[src/rtl/cpu_io_pkg.sv]
// Shared types, seven-segment constants and the digit decoder for the CPU I/O responder.
package cpu_io_pkg;

  localparam logic [6:0] SEG_0     = 7'b1000000;
  localparam logic [6:0] SEG_1     = 7'b1111001;
  localparam logic [6:0] SEG_2     = 7'b0100100;
  localparam logic [6:0] SEG_3     = 7'b0110000;
  localparam logic [6:0] SEG_4     = 7'b0011001;
  localparam logic [6:0] SEG_5     = 7'b0010010;
  localparam logic [6:0] SEG_6     = 7'b0000010;
  localparam logic [6:0] SEG_7     = 7'b1111000;
  localparam logic [6:0] SEG_8     = 7'b0000000;
  localparam logic [6:0] SEG_9     = 7'b0010000;
  localparam logic [6:0] SEG_BLANK = 7'b1111111;
  localparam logic [6:0] SEG_DASH  = 7'b0111111;

  localparam logic [31:0] DISP_MAX = 32'd999;

  typedef enum logic {RD_IDLE, RD_WAIT} rd_state_t;
  typedef enum logic {WR_IDLE, WR_CONV} wr_state_t;

  // Active-low {g,f,e,d,c,b,a}; non-decimal nibbles blank the digit.
  function automatic logic [6:0] seg7(input logic [3:0] nib);
    case (nib)
      4'd0:    seg7 = SEG_0;
      4'd1:    seg7 = SEG_1;
      4'd2:    seg7 = SEG_2;
      4'd3:    seg7 = SEG_3;
      4'd4:    seg7 = SEG_4;
      4'd5:    seg7 = SEG_5;
      4'd6:    seg7 = SEG_6;
      4'd7:    seg7 = SEG_7;
      4'd8:    seg7 = SEG_8;
      4'd9:    seg7 = SEG_9;
      default: seg7 = SEG_BLANK;
    endcase
  endfunction

endpackage

[src/rtl/cpu_io_responder_debounce.sv]
// Pushbutton front end: 2-flop synchronizer, stability counter and a one-cycle
// pulse on each debounced press (active-low button).
module btn_debounce #(
  parameter int DEBOUNCE_CYCLES = 50000
) (
  input  logic clk,
  input  logic reset,
  input  logic btn_raw_i,
  output logic press_o
);

  localparam int CNT_W = (DEBOUNCE_CYCLES > 2) ? $clog2(DEBOUNCE_CYCLES) : 1;
  localparam logic [CNT_W-1:0] CNT_MAX = CNT_W'(DEBOUNCE_CYCLES - 1);

  logic             sync1_q, sync2_q;
  logic             deb_q, deb_d;
  logic [CNT_W-1:0] cnt_q, cnt_d;
  logic             press_q, press_d;

  always_ff @(posedge clk or posedge reset) begin
    if (reset) begin
      sync1_q <= 1'b1;
      sync2_q <= 1'b1;
      deb_q   <= 1'b1;
      cnt_q   <= '0;
      press_q <= 1'b0;
    end else begin
      sync1_q <= btn_raw_i;
      sync2_q <= sync1_q;
      deb_q   <= deb_d;
      cnt_q   <= cnt_d;
      press_q <= press_d;
    end
  end

  // A flip away from released (1) is a press; the opposite flip is silent.
  always_comb begin
    deb_d   = deb_q;
    cnt_d   = '0;
    press_d = 1'b0;
    if (sync2_q != deb_q) begin
      if (cnt_q == CNT_MAX) begin
        deb_d   = sync2_q;
        press_d = deb_q;
      end else begin
        cnt_d = cnt_q + 1'b1;
      end
    end
  end

  assign press_o = press_q;

endmodule

[src/rtl/cpu_io_responder.sv]
// CPU-facing I/O responder: switch reads gated by a debounced key press, and
// display writes converted to three BCD seven-segment digits by shift-add-3.
module cpu_io_responder
  import cpu_io_pkg::*;
#(
  parameter int DEBOUNCE_CYCLES = 50000,
  parameter int SW_W            = 16
) (
  input  logic            clk,
  input  logic            reset,
  input  logic [SW_W-1:0] switch,
  input  logic            btn_enter,
  input  logic            rd_req,
  output logic            rd_valid,
  output logic [31:0]     rd_data,
  output logic            rd_busy,
  input  logic            wr_en,
  input  logic [31:0]     wr_data,
  output logic            wr_ready,
  output logic [6:0]      display2,
  output logic [6:0]      display1,
  output logic [6:0]      display0
);

  logic press;

  btn_debounce #(.DEBOUNCE_CYCLES(DEBOUNCE_CYCLES)) u_debounce (
    .clk       (clk),
    .reset     (reset),
    .btn_raw_i (btn_enter),
    .press_o   (press)
  );

  rd_state_t   rd_state_q, rd_state_d;
  logic        rd_valid_q, rd_valid_d;
  logic [31:0] rd_data_q, rd_data_d;

  always_ff @(posedge clk or posedge reset) begin
    if (reset) begin
      rd_state_q <= RD_IDLE;
      rd_valid_q <= 1'b0;
      rd_data_q  <= '0;
    end else begin
      rd_state_q <= rd_state_d;
      rd_valid_q <= rd_valid_d;
      rd_data_q  <= rd_data_d;
    end
  end

  // Presses outside RD_WAIT are dropped so a stale press never satisfies a later request.
  always_comb begin
    rd_state_d = rd_state_q;
    rd_valid_d = 1'b0;
    rd_data_d  = rd_data_q;
    case (rd_state_q)
      RD_IDLE: if (rd_req) rd_state_d = RD_WAIT;
      RD_WAIT: begin
        if (press) begin
          rd_valid_d = 1'b1;
          rd_data_d  = 32'(switch);
          rd_state_d = RD_IDLE;
        end else if (!rd_req) begin
          rd_state_d = RD_IDLE;
        end
      end
      default: rd_state_d = RD_IDLE;
    endcase
  end

  assign rd_valid = rd_valid_q;
  assign rd_data  = rd_data_q;
  assign rd_busy  = (rd_state_q == RD_WAIT);

  wr_state_t   wr_state_q, wr_state_d;
  logic [9:0]  bin_q, bin_d;
  logic [11:0] bcd_q, bcd_d;
  logic [3:0]  iter_q, iter_d;
  logic        ovf_q, ovf_d;
  logic        upd_q, upd_d;
  logic [6:0]  disp2_q, disp2_d, disp1_q, disp1_d, disp0_q, disp0_d;
  logic [11:0] bcd_adj;
  logic [21:0] shifted;

  always_ff @(posedge clk or posedge reset) begin
    if (reset) begin
      wr_state_q <= WR_IDLE;
      bin_q      <= '0;
      bcd_q      <= '0;
      iter_q     <= '0;
      ovf_q      <= 1'b0;
      upd_q      <= 1'b0;
      disp2_q    <= SEG_BLANK;
      disp1_q    <= SEG_BLANK;
      disp0_q    <= SEG_BLANK;
    end else begin
      wr_state_q <= wr_state_d;
      bin_q      <= bin_d;
      bcd_q      <= bcd_d;
      iter_q     <= iter_d;
      ovf_q      <= ovf_d;
      upd_q      <= upd_d;
      disp2_q    <= disp2_d;
      disp1_q    <= disp1_d;
      disp0_q    <= disp0_d;
    end
  end

  // Ten iterations cover the 10-bit binary; the display refresh lands one edge later.
  always_comb begin
    for (int n = 0; n < 3; n++) begin
      bcd_adj[n*4 +: 4] = (bcd_q[n*4 +: 4] >= 4'd5) ? bcd_q[n*4 +: 4] + 4'd3
                                                    : bcd_q[n*4 +: 4];
    end
    shifted    = {bcd_adj, bin_q} << 1;
    wr_state_d = wr_state_q;
    bin_d      = bin_q;
    bcd_d      = bcd_q;
    iter_d     = iter_q;
    ovf_d      = ovf_q;
    upd_d      = 1'b0;
    disp2_d    = disp2_q;
    disp1_d    = disp1_q;
    disp0_d    = disp0_q;
    case (wr_state_q)
      WR_IDLE: begin
        if (wr_en) begin
          ovf_d      = wr_data[31] || (wr_data > DISP_MAX);
          bin_d      = wr_data[9:0];
          bcd_d      = '0;
          iter_d     = '0;
          wr_state_d = WR_CONV;
        end
      end
      WR_CONV: begin
        {bcd_d, bin_d} = shifted;
        iter_d         = iter_q + 4'd1;
        if (iter_q == 4'd9) begin
          wr_state_d = WR_IDLE;
          upd_d      = 1'b1;
        end
      end
      default: wr_state_d = WR_IDLE;
    endcase
    if (upd_q) begin
      disp2_d = ovf_q ? SEG_DASH : seg7(bcd_q[11:8]);
      disp1_d = ovf_q ? SEG_DASH : seg7(bcd_q[7:4]);
      disp0_d = ovf_q ? SEG_DASH : seg7(bcd_q[3:0]);
    end
  end

  assign wr_ready = (wr_state_q == WR_IDLE);
  assign display2 = disp2_q;
  assign display1 = disp1_q;
  assign display0 = disp0_q;

endmodule

[config.mk]
export PLATFORM = asap7
export DESIGN_NAME = cpu_io_responder
export DESIGN_NICKNAME = d
export VERILOG_FILES = /design/src/rtl/cpu_io_pkg.sv /design/src/rtl/cpu_io_responder_debounce.sv /design/src/rtl/cpu_io_responder.sv
export SDC_FILE = /design/constraint.sdc
export NUM_CORES = 1
export LEC_CHECK = 0
export ABC_AREA = 1
export BUFFER_PORTS_ARGS = -buffer_cell BUFx2_ASAP7_75t_R
export CAP_MARGIN = 20
export CELL_PAD_IN_SITES_DETAIL_PLACEMENT = 1
export CELL_PAD_IN_SITES_GLOBAL_PLACEMENT = 1
export CORE_ASPECT_RATIO = 0.5
export CORE_MARGIN = 1.5
export CORE_UTILIZATION = 35
export CORNER = BC
export DETAILED_ROUTE_END_ITERATION = 12
export PLACE_DENSITY = 0.68
export SLEW_MARGIN = 30
export SYNTH_ARGS = -nofsm -noshare
export SYNTH_HDL_FRONTEND = slang
export SYNTH_HIERARCHICAL = 1
export SYNTH_MINIMUM_KEEP_SIZE = 0
export SYNTH_SLANG_ARGS = --single-unit
[constraint.sdc]
# times in ps, capacitances in fF
create_clock -name clk -period 449 [get_ports clk]
set_clock_uncertainty 5 [all_clocks]
set_input_delay 0 -clock clk [delete_from_list [all_inputs] [get_ports clk]]
set_output_delay 0 -clock clk [all_outputs]
set_load 1 [all_outputs]
==> flow_metrics.tcl, run 1 <==
set metrics [dict create \
    dieArea_um2 316 \
    cts_buffer_depth 2 \
    antenna_cells 0 \
    ys.flop_type "DFFASRHQNx1" \
    clkSinkCount 88 \
    first_pass_iters 4 \
    worst_ep_required_time_ps 482 \
    vias_per_cell 6.09 \
    finalHoldWorstSlack_ps 2.87 \
    drv_slew 0 \
    cts_setup_buffers 0 \
    ys.warnings.count 33 \
    grt_max_degree 51 \
    m2Wirelength_um 646 \
    fin_cells 940 \
    min_period_ps 263 \
    finalCoreUtilization_pct 47.0 \
    m2_usage_pct 14.1 \
    gp_congestion 0.526 \
    syn_inst 556 \
    finalWirelength_mm 1.74 \
    relSlewSlack_pct 27.0 \
    final_common_cell "BUFx2" \
    cts.htree.levels 3 \
    cpMaxStageDelayCell "DFFASRHQNx1" \
    worst_pin_slew_ps 234 \
    area_growth_pct 29.4 \
    ant_nets 0 \
    overflow 0 \
    dieWidth_um 23.7 \
    grt_use_total_pct 6.84 \
    core-area_um2 206 \
    async_reset_ff_share_pct 100 \
    cts_made_buffers 9 \
    seq_area_frac_synth_pct 44.6 \
    power_mw 1.06 \
    p_leak_nw 49.4 \
    io_buffers 92 \
    design_area_um2 96.8 \
    max_stage_delay_ps 105 \
    cp.arrival_ps 296 \
    cpLargestDelayFamily "flip-flops" \
    layout_common_cells "BUFx2 (224), INVx1 (94), DFFASRHQNx1 (88), TIEHIx1 (88), NOR2x1 (71)" \
    ir_worst_vdd_mv 2.76 \
    nets 914 \
    rsz0062_at_grt "false" \
    cts_tree "done" \
    wl_per_cell_um 1.85 \
    die_h_um 13.3 \
    min_path_type "input port to async pin" \
    m4_usage_pct 2.03 \
    start_util_pct 36.3 \
    fill_cells 1484 \
    power.density_mw_per_mm2 10900 \
    pre_cts_slack_ps 204 \
    syn_area_um2 74.8 \
    crit_path_start_kind "register" \
    drc_errors 0 \
    timing.fmax_mhz 3800 \
    finalSetupViolCount 0 \
    drt_iter0_markers 69 \
    synth_seq_cells 88 \
    status "complete, no violations" \
    hold_viol_final 0 \
    num_rows 37 \
    wl_m4_um 82 \
    path_class "register to register" \
    cts_resized 0 \
    clk_latency_ps 51 \
    vias 5721 \
    maxCapViolCount 0 \
    critPathCaptureType "register" \
    grt_pass1_wl_mm 2.81 \
    cp_common_cell "BUFx2" \
    tns_ps 0 \
    clk_pin_slew_ps 22 \
    hpwl_mm 1.16 \
    ys_types 31 \
    wl_m3_um 906 \
    io_pins 109 \
    place_area_um2 85.4 \
    grt_pass1_vias 5663 \
    m3_usage_pct 14.6 \
    critPathBufInv 3 \
    grt_busiest_layer "M3" \
    drive_gt1_share_pct 36.7 \
    critPathMaxFanout 17 \
    root_buffer "BUFx4" \
    worst_slack_ps 186 \
    place_inst 793 \
    syn_area_per_cell_um2 0.135 \
    min_period_over_period_pct 58.7 \
    crit_chain "NAND2x2 -> NOR2x1 -> NAND2x1 -> BUFx2 -> NOR2x1 -> AOI21x1 -> BUFx2 -> BUFx2" \
]
-- worst reg2reg max path, stage delays in order (launching register included) --
cell and delay (ps):
DFFASRHQNx1 105, NAND2x2 50, NOR2x1 21, NAND2x1 13
BUFx2 15, NOR2x1 8, AOI21x1 8, BUFx2 13
BUFx2 12
-- cell families (layout without fill, tap and decap cells) --
group | after synthesis | in the layout | share of synthesized area, %
AOI/OAI and AO/OA | 105 | 105 | 16.2
xor gates and xnor gates | 8 | 8 | 1.71
DFF | 88 | 88 | 44.6
and+or+nand+nor | 211 | 211 | 26.7
other | 3 | 104 | 0.175
buffers and inverters | 141 | 350 | 10.6
-- synthesized netlist by cell type (all sizes together) (2+ instances only) --
| library cell | number | share of area [%] |
|---|---|---|
| NOR3 | 2 | 0.43 |
| AND4 | 5 | 0.70 |
| DFFASRHQN | 88 | 45 |
| AOI21 | 23 | 3.6 |
| AO21 | 30 | 3.5 |
| INV | 109 | 6.8 |
| BUF | 32 | 3.8 |
| AND2 | 24 | 3.0 |
| AO221 | 9 | 1.9 |
| AO22 | 3 | 0.53 |
| AOI22 | 10 | 1.9 |
| NAND2 | 71 | 8.8 |
| AND3 | 25 | 2.9 |
| TIEHI | 2 | 0.12 |
| NAND3 | 5 | 1.1 |
| NOR2 | 79 | 9.9 |
| OAI21 | 24 | 3.7 |
| OA21 | 4 | 0.55 |
| XOR2 | 7 | 1.5 |
| OA22 | 2 | 0.39 |
-- sequential cells by signal (all words and copies together), names as in the netlist, 4 cells and up --
| name | flops |
|---|---|
| iter_q | 4 |
| u_debounce/cnt_q | 16 |
| rd_data | 16 |
| display0 | 7 |
| bcd_q | 12 |
| display1 | 7 |
| display2 | 7 |
| bin_q | 10 |
-- final timing paths --
path | startpoint | endpoint | slack (ps) | cells after the start
worst max-delay path | wr_state_q$_DFF_PP0_ | ovf_q$_DFFE_PP0P_ | 186 | 8
worst min-delay path | reset | u_debounce/cnt_q[1]$_DFF_PP0_ | 3 | 4
worst max register to register | wr_state_q$_DFF_PP0_ | ovf_q$_DFFE_PP0P_ | 186 | 8
worst min register to register | u_debounce/sync1_q$_DFF_PP1_ | u_debounce/sync2_q$_DFF_PP1_ | 26 | 1
max in group asynchronous | reset | display0[0]$_DFFE_PP1P_ | 330 | 5
min in group clk | wr_data[0] | bin_q[0]$_DFFE_PP0P_ | 4 | 6
-- layer usage --
metal	share of wire, %	vias to the layer above
M1	-	2213
M2	37	3171
M3	52	233
M4	4.7	104
M5	5.8	0
M6	0	0
M7	0	-
-- layout make-up --
class / instances / area, um2 / area share [%]
Inverter: 109 / 5.10 / 5.27
Clock buffer: 11 / 1.17 / 1.20
Timing Repair Buffer: 225 / 16.4 / 17.0
Sequential cell: 88 / 33.4 / 34.5
Multi-Input combinational cell: 324 / 33.4 / 34.5
Clock inverter: 5 / 0.685 / 0.708
Tap cell: 74 / 2.16 / 2.23
Tie cell: 104 / 4.55 / 4.70
-- power breakdown --
group | leakage (nW) | internal, mW | switching (mW)
combinational | 38.5 | 0.223 | 0.257
clock | 1.25 | 0.0692 | 0.112
sequential | 9.65 | 0.318 | 0.0791
-- repair_timing --
item                                    in CTS  in global routing
hold buffers                               131                  0
hold endpoints to repair                    94                  0
endpoints found under the setup margin       0                  0
Note: power is estimated with default switching activity, not from simulation.
==> run 2: changes to the inputs <==
- clock period: 449 -> 274 ps (I/O delays scaled with it)
==> run 2 against run 1 <==
Clock-buffer cell count rose by 3. Setup slack got worse by 140 ps. Via count fell by 0.86%. Largest power group unchanged.
==> flow_metrics.tcl, run 2 (same netlist as run 1, synthesis figures left out) <==
set metrics [dict create \
    status "complete, no violations" \
    drt_iter0_markers 69 \
    p_switching_uw 716 \
    finalCoreUtilization_pct 47.1 \
    worst_ep_required_time_ps 307 \
    rsz0062_at_grt "false" \
    dieArea_um2 316 \
    ant_nets 0 \
    power.density_mw_per_mm2 18200 \
    grt_use_total_pct 6.81 \
    final_common_cell "BUFx2" \
    clk_latency_ps 49 \
    cts_resized 0 \
    drive_gt1_share_pct 36.8 \
    critPathCaptureType "register" \
    maxCapViolCount 0 \
    antenna_cells 0 \
    cp.arrival_ps 260 \
    critPathMaxFanout 16 \
    r2r_setup_slack_ps 48 \
    grt_pass1_vias 5654 \
    drv_slew 0 \
    num_rows 37 \
    pre_cts_slack_ps 95.1 \
    grt_pass1_wl_mm 2.79 \
    finalSetupViolCount 0 \
    io_pins 109 \
    power.internal_mw 1.05 \
    cts_setup_buffers 0 \
    postCtsHoldBufs 129 \
    relSlewSlack_pct 59.3 \
    vias 5672 \
    min_period_ps 226 \
    nets 916 \
    worst_pin_slew_ps 130 \
    first_pass_iters 4 \
    design_area_um2 97.2 \
    hpwl_mm 1.18 \
    p_clk_share_pct 18.5 \
    finalWirelength_mm 1.71 \
    wl_per_cell_um 1.82 \
    die_h_um 13.3 \
    tns_ps 0 \
    vias_per_cell 6.03 \
    seq_power_share_pct 36.2 \
    place_area_um2 85.7 \
    gp_congestion 0.547 \
    clk_pin_slew_ps 20 \
    layout_common_cells "BUFx2 (224), INVx1 (94), DFFASRHQNx1 (88), TIEHIx1 (88), NOR2x1 (71)" \
    cts_buffer_depth 2 \
    ir_worst_vdd_mv 4.97 \
    min_period_over_period_pct 82.6 \
    overflow 0 \
    hold_viol_final 0 \
    pwr-share-comb_pct 45.3 \
    place_inst 795 \
    root_buffer "BUFx4" \
    p_leak_nw 49.9 \
    dieWidth_um 23.7 \
    cts.htree.levels 3 \
    io_buffers 92 \
    cts_made_buffers 9 \
    clkSinkCount 88 \
    fin_cells 941 \
    switching_share_pct 40.4 \
    area_growth_pct 29.9 \
    worst_slack_ps 47.6 \
    min_path_type "input port to register" \
    start_util_pct 36.3 \
    path_class "register to register" \
    cts_tree "done" \
    grt_max_degree 41 \
    core-area_um2 206 \
    drc_errors 0 \
    crit_path_start_kind "register" \
    timing.fmax_mhz 4420 \
]
-- run 2: worst max-delay path, stage by stage, from the launching register on --
cell	delay, ps
DFFASRHQNx1	53
BUFx3	34
NAND2x2	29
NOR2x1	13
BUFx2	16
NAND2x1	8
BUFx2	14
NOR2x1	6
BUFx2	14
AOI21x1	7
BUFx2	13
-- run 2: path summary, 6_finish.rpt --
kind	from	end	cells past startpoint
max reg2reg	wr_state_q$_DFF_PP0_	ovf_q$_DFFE_PP0P_	10
min in group asynchronous	reset	bin_q[4]$_DFFE_PP0P_	7
min reg2reg	u_debounce/sync1_q$_DFF_PP1_	u_debounce/sync2_q$_DFF_PP1_	1
max	wr_state_q$_DFF_PP0_	ovf_q$_DFFE_PP0P_	10
max in group asynchronous	reset	u_debounce/sync1_q$_DFF_PP1_	6
min	switch[11]	rd_data[11]$_DFFE_PP0P_	6
-- run 2: layout make-up --
type	instances	area, um2
tie cells	104	4.55
flip-flops and latches	88	33.4
clock buffers	14	1.81
clock inverters	1	0.0875
inverters	109	5.10
fillers	1450	109
multi-input cells	324	33.4
well taps	74	2.16
repair buffers	227	16.7
-- run 2: power groups by stage --
| stage | Sequential [mW] | Clock [mW] | Combinational, mW |
|---|---|---|---|
| 6_report | 0.640 | 0.328 | 0.802 |
| 5_1_grt | 0.649 | 0.348 | 0.844 |
| 3_5_place_dp | 0.653 | 0 | 0.754 |
| 2_1_floorplan | 0.621 | 0 | 0.683 |
| 4_1_cts | 0.641 | 0.336 | 0.805 |
| 3_3_place_gp | 0.650 | 0 | 0.746 |
-- run 2: per-layer routing --
layer	up-vias	track usage, %	wire, um
M2	3114	14.0	633
M1	2216	-	-
M5	0	2.58	99
M6	0	0	0
M3	229	14.6	887
M4	113	1.98	88
M7	-	0	0
-- run 2: through the flow --
stage	total power [mW]	hold slack (ps)
after floorplan	1.30	-15.0
after global placement	1.40	-3.75
final	1.77	4.46
after global routing	1.84	1.69
after detailed placement	1.41	-3.80
after CTS	1.78	0.0413
==> run 3: changes to the inputs <==
- ABC_AREA: 1 -> 0
- clock period: 274 -> 210 ps (I/O delays scaled with it)
==> run 3 against run 2 <==
Synthesized cell count shrank 13%. Sequential share of layout area grew 2.3 points. Clock-buffer cell count shrank 3. Die area shrank 6.8%. Critical path type unchanged. Setup slack lost 38 ps. Largest power group unchanged. Via count shrank 3.3%. Worst hold slack lost 1.2 ps. Power grew 16%. Sequential power grew 18%.
==> flow_metrics.tcl, run 3 <==
set metrics [dict create \
    status "complete, no violations" \
    finalWirelength_mm 1.68 \
    power.internal_mw 1.25 \
    cp-startpoint "u_debounce/cnt_q[2]$_DFF_PP0_" \
    cts.htree.levels 3 \
    first_pass_iters 4 \
    vias_per_cell 6.38 \
    finalHoldWorstSlack_ps 3.23 \
    crit_chain "OR4x1 -> OR5x1 -> OAI21x1 -> AND4x2" \
    io_buffers 92 \
    synth_seq_cells 88 \
    ys_types 38 \
    async_reset_ff_share_pct 100 \
    core-area_um2 192 \
    num_rows 36 \
    critPathCaptureType "register" \
    ys.warnings.count 33 \
    critPathMaxFanout 6 \
    grt_use_total_pct 7.09 \
    clkSinkCount 88 \
    seq_area_frac_synth_pct 48.5 \
    worstReg2RegEnd "u_debounce/cnt_q[14]$_DFF_PP0_" \
    critPathBufInv 0 \
    relSlewSlack_pct 60.2 \
    grt_pass1_vias 5623 \
    drv_slew 0 \
    ys_top_cells_by_area "DFFASRHQNx1 (49%), AO21x1 (6.0%), INVx1 (4.5%)" \
    r2r_setup_slack_ps 10 \
    power.density_mw_per_mm2 22700 \
    synthDominantCellAreaShare_pct 48.5 \
    endpoint "u_debounce/cnt_q[14]$_DFF_PP0_" \
    ys.flop_type "DFFASRHQNx1" \
    hold_viol_final 0 \
    clk_pin_slew_ps 21 \
    p_leak_nw 49.2 \
    syn_area_per_cell_um2 0.143 \
    cp.arrival_ps 232 \
    pwr-share-comb_pct 43.1 \
    dieArea_um2 294 \
    p_switching_uw 808 \
    switching_share_pct 39.2 \
    synth_top_area_cell "DFFASRHQNx1" \
    ant_nets 0 \
    antenna_cells 0 \
    final_common_cell "BUFx2" \
    ir_worst_vdd_mv 6.20 \
    yosys-top-cells-count "DFFASRHQNx1 (88), INVx1 (70), AO21x1 (47), BUFx2 (33), NAND2x1 (28)" \
    hpwl_mm 1.09 \
    rsz0062_at_grt "false" \
    drt_iter0_markers 78 \
    clk_latency_ps 51 \
    timing.fmax_mhz 4990 \
    overflow 0 \
    syn_area_um2 68.7 \
    cpMaxStageDelayCell "OR5x1" \
    p_clk_share_pct 20.1 \
    worst_ep_required_time_ps 241 \
    wl_per_cell_um 1.95 \
    maxCapViolCount 0 \
    root_buffer "BUFx4" \
    syn_inst 482 \
    cts_buffer_depth 2 \
    cts_made_buffers 9 \
    cpLargestDelayFamily "simple AND/OR/NAND/NOR gates" \
    r2r-start "u_debounce/cnt_q[2]$_DFF_PP0_" \
    tns_ps 0 \
    nets 836 \
    min_period_ps 200 \
    path_class "register to register" \
    gp_congestion 0.550 \
    power_mw 2.06 \
    crit_path_start_kind "register" \
    io_pins 109 \
    drc_errors 0 \
    min_period_over_period_pct 95.4 \
    seq_power_share_pct 36.8 \
    area_growth_pct 32.4 \
    grt_max_degree 24 \
    min_path_type "input port to register" \
    cts_resized 0 \
    drive_gt1_share_pct 42.5 \
    dieWidth_um 22.8 \
    worst-r2r-cell-count 4 \
    synthMostInstantiatedCell "DFFASRHQNx1" \
    layout_common_cells "BUFx2 (212), DFFASRHQNx1 (88), TIEHIx1 (88)" \
    cts_tree "done" \
    start_util_pct 35.8 \
    worst_pin_slew_ps 127 \
    vias 5485 \
    grt_pass1_wl_mm 2.73 \
    finalSetupViolCount 0 \
    max_stage_delay_ps 53 \
    cp.depth 4 \
    die_h_um 12.9 \
]
-- run 3: cell count changes after synthesis, moves of 14 or more --
cell,delta
NOR2x1,-66
NAND2x1,-37
INVx1,-25
OA21x2,+22
OA211x2,+21
AO21x1,+17
OR3x1,+15
BUFx2,+14
OR4x1,+14
-- run 3: logic make-up after synthesis --
kind of cell | synth area share [%]
and+or+nand+nor | 16.4
DFF | 48.5
buffers and inverters | 9.85
AOI/OAI and AO/OA | 22.2
xor gates and xnor gates | 2.82
other | 0.191
-- run 3: area by class of cell --
type | instances | area [um2]
Timing Repair Buffer | 234 | 17.4
Inverter | 72 | 3.21
Clock inverter | 5 | 0.452
Fill cell | 1338 | 101
Tie cell | 104 | 4.55
Multi-Input combinational cell | 274 | 28.5
Tap cell | 72 | 2.10
Sequential cell | 88 | 33.4
Clock buffer | 11 | 1.39
-- run 3: layer usage --
layer / global-route usage [%] / wire, um
M7: 0 / 0
M6: 0 / 0
M5: 2.93 / 115
M4: 2.59 / 102
M3: 15.1 / 857
M2: 14.0 / 599
-- run 3: repair_timing --
| action | 4_1_cts | 5_1_grt |
|---|---|---|
| hold buffers | 120 | 0 |
| hold endpoints to repair | 93 | 0 |
| setup buffers | 0 | 0 |
-- run 3: worst min-delay path by stage --
stage / startpoint / end / slack, ps / cells past startpoint
after floorplan: btn_enter / u_debounce/sync1_q$_DFF_PP1_ / -15 / 0
after global placement: btn_enter / u_debounce/sync1_q$_DFF_PP1_ / -4 / 1
after detailed placement: btn_enter / u_debounce/sync1_q$_DFF_PP1_ / -4 / 1
after CTS: rd_req / rd_busy$_DFF_PP0_ / 0.5 / 6
after global routing: wr_data[10] / ovf_q$_DFFE_PP0P_ / 0.6 / 5
final: wr_data[10] / ovf_q$_DFFE_PP0P_ / 3 / 5
-- run 3: power groups by stage --
stage | clock network [mW] | logic [mW] | registers [mW]
after global routing | 0.441 | 0.932 | 0.770
after detailed placement | 0 | 0.820 | 0.775
after floorplan | 0 | 0.827 | 0.687
final | 0.415 | 0.889 | 0.758
after global placement | 0 | 0.812 | 0.774
after CTS | 0.426 | 0.885 | 0.760
-- run 3: through the flow --
stage	utilization (%)	instances	worst slack [ps]	area, um2
floorplan	-	583	2.71	73.1
global placement	41.8	724	15.3	80.4
detailed placement	41.8	724	13.1	80.4
CTS	47.3	860	9.61	91.0
global route	47.3	860	5.82	91.0
finish	47.3	860	9.56	91.0
-- run 3: tightest hold or removal path: cells and delay by family --
family | cells | cell delay, ps
AND/OR/NAND/NOR | 3 | 35
buffers and inverters | 2 | 21
